<file path="src/rtl/cfg_latch_loader.sv">
// cfg_latch_loader: write-side sequencer for latch-based configuration rows.
// Each accepted word is driven onto one row (or all rows) with a
// setup / enable-pulse / hold sequence. The data bus stays stable from the
// setup cycle until the hold window has ended, so no transparent latch ever
// sees its input change while its enable is high.
module cfg_latch_loader #(
  parameter int DATA_W  = 32,
  parameter int ROWS    = 16,
  parameter int ADDR_W  = 4,
  parameter int PULSE_W = 2,
  parameter int HOLD_W  = 1
) (
  input  logic              CLK,
  input  logic              RST,
  input  logic              IN_VALID,
  output logic              IN_READY,
  input  logic [ADDR_W-1:0] IN_ADDR,
  input  logic              IN_BCAST,
  input  logic [DATA_W-1:0] IN_DATA,
  output logic [DATA_W-1:0] LAT_D,
  output logic [ROWS-1:0]   LAT_EN,
  output logic              BUSY,
  output logic              ERR,
  input  logic              CLR_ERR
);

  // The counter must be able to hold the longer of the two timed phases.
  localparam int MAX_W = (PULSE_W > HOLD_W) ? PULSE_W : HOLD_W;
  localparam int CNT_W = $clog2(MAX_W + 1);

  // Counter loads are "cycles remaining after this one", so a phase of N
  // cycles leaves when the counter reads zero.
  localparam logic [CNT_W-1:0] PULSE_LOAD = CNT_W'(PULSE_W - 1);
  localparam logic [CNT_W-1:0] HOLD_LOAD  = CNT_W'(HOLD_W - 1);

  // One extra bit so the compare also works when ROWS == 2**ADDR_W.
  localparam logic [ADDR_W:0] ROWS_LIMIT = (ADDR_W + 1)'(ROWS);

  typedef enum logic [1:0] {
    IDLE  = 2'd0,
    SETUP = 2'd1,
    PULSE = 2'd2,
    HOLD  = 2'd3
  } state_t;

  state_t            state_reg, state_next;
  logic [CNT_W-1:0]  cnt_reg, cnt_next;
  logic [DATA_W-1:0] lat_d_reg, lat_d_next;
  logic [ROWS-1:0]   lat_en_reg, lat_en_next;
  logic [ROWS-1:0]   mask_reg, mask_next;
  logic              err_reg, err_next;

  logic [ROWS-1:0]   addr_onehot;
  logic              addr_in_range;

  // Row decoder: one compare per row; out-of-range addresses decode to zero.
  for (genvar gi = 0; gi < ROWS; gi++) begin : g_row_dec
    assign addr_onehot[gi] = (IN_ADDR == ADDR_W'(gi));
  end

  assign addr_in_range = ({1'b0, IN_ADDR} < ROWS_LIMIT);

  // Handshake-side status is a pure decode of the state register.
  assign IN_READY = (state_reg == IDLE);
  assign BUSY     = (state_reg != IDLE);

  assign LAT_D  = lat_d_reg;
  assign LAT_EN = lat_en_reg;
  assign ERR    = err_reg;

  // State register.
  always_ff @(posedge CLK or posedge RST) begin
    if (RST) begin
      state_reg <= IDLE;
    end else begin
      state_reg <= state_next;
    end
  end

  // Next-state and next-datapath decode; enables default low every cycle.
  always_comb begin
    state_next  = state_reg;
    cnt_next    = cnt_reg;
    lat_d_next  = lat_d_reg;
    lat_en_next = '0;
    mask_next   = mask_reg;
    err_next    = err_reg;

    // Clear first so that a same-cycle error below takes priority.
    if (CLR_ERR) begin
      err_next = 1'b0;
    end

    case (state_reg)
      IDLE: begin
        if (IN_VALID) begin
          if (IN_BCAST || addr_in_range) begin
            lat_d_next = IN_DATA;
            mask_next  = IN_BCAST ? {ROWS{1'b1}} : addr_onehot;
            state_next = SETUP;
          end else begin
            // Request is consumed; nothing reaches the latch rows.
            err_next = 1'b1;
          end
        end
      end

      SETUP: begin
        // Data has been stable for a full cycle; raise the enables next.
        state_next  = PULSE;
        cnt_next    = PULSE_LOAD;
        lat_en_next = mask_reg;
      end

      PULSE: begin
        if (cnt_reg == '0) begin
          state_next = HOLD;
          cnt_next   = HOLD_LOAD;
        end else begin
          cnt_next    = cnt_reg - 1'b1;
          lat_en_next = mask_reg;
        end
      end

      HOLD: begin
        if (cnt_reg == '0) begin
          state_next = IDLE;
        end else begin
          cnt_next = cnt_reg - 1'b1;
        end
      end

      default: begin
        state_next = IDLE;
      end
    endcase
  end

  // Datapath registers; reset drops the enables immediately.
  always_ff @(posedge CLK or posedge RST) begin
    if (RST) begin
      cnt_reg    <= '0;
      lat_d_reg  <= '0;
      lat_en_reg <= '0;
      mask_reg   <= '0;
      err_reg    <= 1'b0;
    end else begin
      cnt_reg    <= cnt_next;
      lat_d_reg  <= lat_d_next;
      lat_en_reg <= lat_en_next;
      mask_reg   <= mask_next;
      err_reg    <= err_next;
    end
  end

endmodule

</file>
<file path="config.mk">
export PLATFORM = asap7
export DESIGN_NAME = cfg_latch_loader
export DESIGN_NICKNAME = d
export VERILOG_FILES = /design/src/rtl/cfg_latch_loader.sv
export SDC_FILE = /design/constraint.sdc
export NUM_CORES = 1
export LEC_CHECK = 0
export ABC_CLOCK_PERIOD_IN_PS = 190
export BUFFER_PORTS_ARGS = -buffer_cell BUFx4_ASAP7_75t_R
export CAP_MARGIN = 20
export CORE_MARGIN = 3
export CORE_UTILIZATION = 50
export CORNER = BC
export DETAILED_ROUTE_END_ITERATION = 6
export GPL_TIMING_DRIVEN = 0
export PLACE_DENSITY = 0.77
export SLEW_MARGIN = 40
export SYNTH_ARGS = -nofsm -noshare
export SYNTH_HDL_FRONTEND = slang
export SYNTH_SLANG_ARGS = --single-unit
</file>
<file path="constraint.sdc">
# times in ps, capacitances in fF
create_clock -name CLK -period 190 [get_ports CLK]
set_input_delay 19 -clock CLK [delete_from_list [all_inputs] [get_ports CLK]]
set_output_delay 19 -clock CLK [all_outputs]
set_load 2 [all_outputs]
</file>
==> results.tsv <==
metric	value	unit
number of fill cells	461	
outcome	complete, no violations	
setup TNS	0	ps
die area	238	um^2
routed via count	3224	
total of endpoints with negative setup slack in the final report	0	
Register-to-Register Path Depth	4	
Worst R2R Setup Slack	31	ps
vias in the first global route	3050	
total number of clock tree sinks	68	
number of top-level pins	92	
Finished Core Util	73.0	%
Worst Path Max Fanout	8	
power per cell area	40500	nW/um^2
data required time at the worst endpoint	171	ps
remaining number of nets flagged by the antenna check after routing	0	
Max Slew Vio Count	0	
1st-iter DRT viols	32	
total inserted antenna cells	0	
worst vdd rail ir drop	12000	uV
clock tree from TritonCTS	built	
DRC violation count after routing	0	
initial cell density of the core	51.5	%
Seq/Total Area, Yosys	58.1	%
worst hold path stage count	3	
min-delay worst type	in -> reg	
count of yosys warnings during synthesis	1	
core area	86.3	um^2
M4 routed WL	125	um
number of port buffers	85	
wire length on M2	391	um
data arrival at the endpoint of the critical path	155	ps
mean cell area of the mapped netlist	0.153	um^2
Die X	15.4	um
time the worst path needs with I/O delays and setup	174	ps
Avg Vias per Cell	5.69	
clock-pin slew on the worst setup and hold paths	24	ps
worst clock skew on the final layout	3.52	ps
depth of the CTS H-tree	3	
RR Startpoint	cnt_reg[1]$_DFFE_PP0P_	
Worst Min Path Start	IN_DATA[22]	
Cell Rows	34	
GRT overflow	0	
Area growth syn-to-layout	41.7	%
setup repair after global routing missed its margin	no	
fmax	5760	MHz
detailed placer's ending HPWL	838	um
commonest cells after routing, fill and taps aside	85 x BUFx4, 70 x INVx1, 68 x DFFASRHQNx1, 68 x TIEHIx1, 60 x BUFx2	
reported max-cap violation count	0	
netlist area before placement	44.4	um^2
Unique masters post-synth	24	
non-filler instance count after layout	567	
multi-input gate area in the final layout	13.5	um^2
headroom to the max-slew limit	87.7	%
M3 wire length	461	um
hold violation total from the final report	0	
die extent in y	15.4	um
Yosys reg bits	68	
detailed-router iteration count before antenna repair	3	
reported leakage power	32.3	nW
CP endpoint kind	primary output	
largest net degree at the start of global routing	32	
clock buffer count from CTS	9	
part of the cycle the worst path needs	91.4	%
ratio of cells with drive above 1 in the final layout	43.5	%
maximum root-to-sink buffer count	2	
gr usage total	5.44	%
Routed WL per cell	1.88	um
nets	536	
Reg area	25.8	um^2
hold-critical path endpoint	LAT_D[22]$_DFFE_PP0P_	
category of the most critical setup path	reg -> out	
number of instances in the synthesized netlist	290	
global placer's final weighted congestion	0.519	
library cell used as clock root buffer	BUFx2	
flip-flop count of the largest register after layout	32	
# Post-CTS Setup Buffers	0	
global-route wire length before repair	1670	um
transition time at the pin with the least slew margin	39.3	ps
Routed Wire Length	1060	um
Worst Hold Slack	2.98	ps
later-pin clock latency in the skew report	44	ps
Critical Path Source Type	flip-flop	
endpoint of the worst-slack reg-to-reg timing path	LAT_EN[0]$_DFF_PP0_	
leading cell type in the layout, fill and taps excluded	BUFx4	
number of placed instances with taps included	512	
## per-layer routing
layer	up-vias	share of wire [%]	track usage [%]
M7	-	0	0
M6	0	0	0
M5	0	8.0	2.96
M4	49	12	2.76
M3	212	43	9.59
M2	1731	37	11.6
M1	1232	-	-
## how the worst max path moves through the flow
| stage | from | to | slack (ps) | depth (start not counted) |
|---|---|---|---|---|
| after detailed placement | cnt_reg[0]$_DFFE_PP0P_ | LAT_EN[0]$_DFF_PP0_ | 37 | 4 |
| after global routing | state_reg[1]$_DFFE_PP0P_ | IN_READY | 11 | 4 |
| after floorplan | cnt_reg[1]$_DFFE_PP0P_ | LAT_EN[0]$_DFF_PP0_ | 47 | 4 |
| final | state_reg[1]$_DFFE_PP0P_ | IN_READY | 16 | 4 |
| after CTS | state_reg[1]$_DFFE_PP0P_ | IN_READY | 16 | 4 |
| after global placement | RST | LAT_D[7]$_DFFE_PP0P_ | 1 | 2 |
## metrics by stage
step                      cell area [um^2]  setup slack [ps]  total power, mW
after global routing                  62.9              11.0             2.65
after floorplan                       47.3              46.8             1.82
after global placement                58.0              1.34             2.22
final                                 62.9              16.4             2.55
after detailed placement              58.7              36.8             2.24
after CTS                             62.9              15.6             2.57
## synth_stat cells
library cell / instances / area (um^2)
BUFx6f: 2 / 0.292
AO21x1: 1 / 0.0875
INVx2: 1 / 0.0583
NAND3x2: 1 / 0.292
TIEHIx1: 1 / 0.0437
AOI21x1: 1 / 0.117
DFFASRHQNx1: 68 / 25.8
OR2x2: 1 / 0.0875
OR4x1: 9 / 0.919
XNOR2x2: 1 / 0.160
BUFx2: 8 / 0.583
OR3x1: 7 / 0.612
AND2x2: 1 / 0.0875
AOI22x1: 16 / 2.33
NAND2x1: 36 / 3.15
AND3x4: 1 / 0.204
TIELOx1: 1 / 0.0437
BUFx12f: 1 / 0.262
OA21x2: 49 / 5.00
NOR2x1: 3 / 0.262
OAI21x1: 1 / 0.117
AND4x1: 1 / 0.102
INVx1: 71 / 3.11
BUFx3: 8 / 0.700
## layout make-up
class | instances | area share (%)
flip-flops and latches | 68 | 41.0
multi-input cells | 129 | 21.5
repair buffers | 127 | 19.4
inverters | 72 | 5.07
tie cells | 69 | 4.80
well taps | 68 | 3.15
plain buffers | 19 | 2.92
clock buffers | 14 | 2.04
clock inverters | 1 | 0.116
## cells by family (layout without fill, tap and decap cells)
logic type	Yosys count	after routing	share of synthesized area, %
AO/OA/AOI/OAI	68	68	17.2
XOR/XNOR	1	1	0.361
buffers and inverters	91	233	11.3
flip-flops	68	68	58.1
other	2	69	0.197
AND/OR/NAND/NOR	60	60	12.9
## timing repair
item                      in CTS  in global routing
hold buffers                  39                  1
hold endpoints to repair      57                  1
resized for setup              0                  0
## worst max-delay path: stages (launching register included)
cell	delay, ps
DFFASRHQNx1	45
BUFx6f	19
NAND2x1	17
INVx1	7
BUFx4	19
## where the power goes
part	switching [mW]	internal, mW	total (mW)	leakage [nW]
combinational	0.534	0.685	1.22	23.3
sequential	0.152	0.858	1.01	8.10
clock	0.177	0.144	0.321	0.951
(Power assumes the default switching activity.)
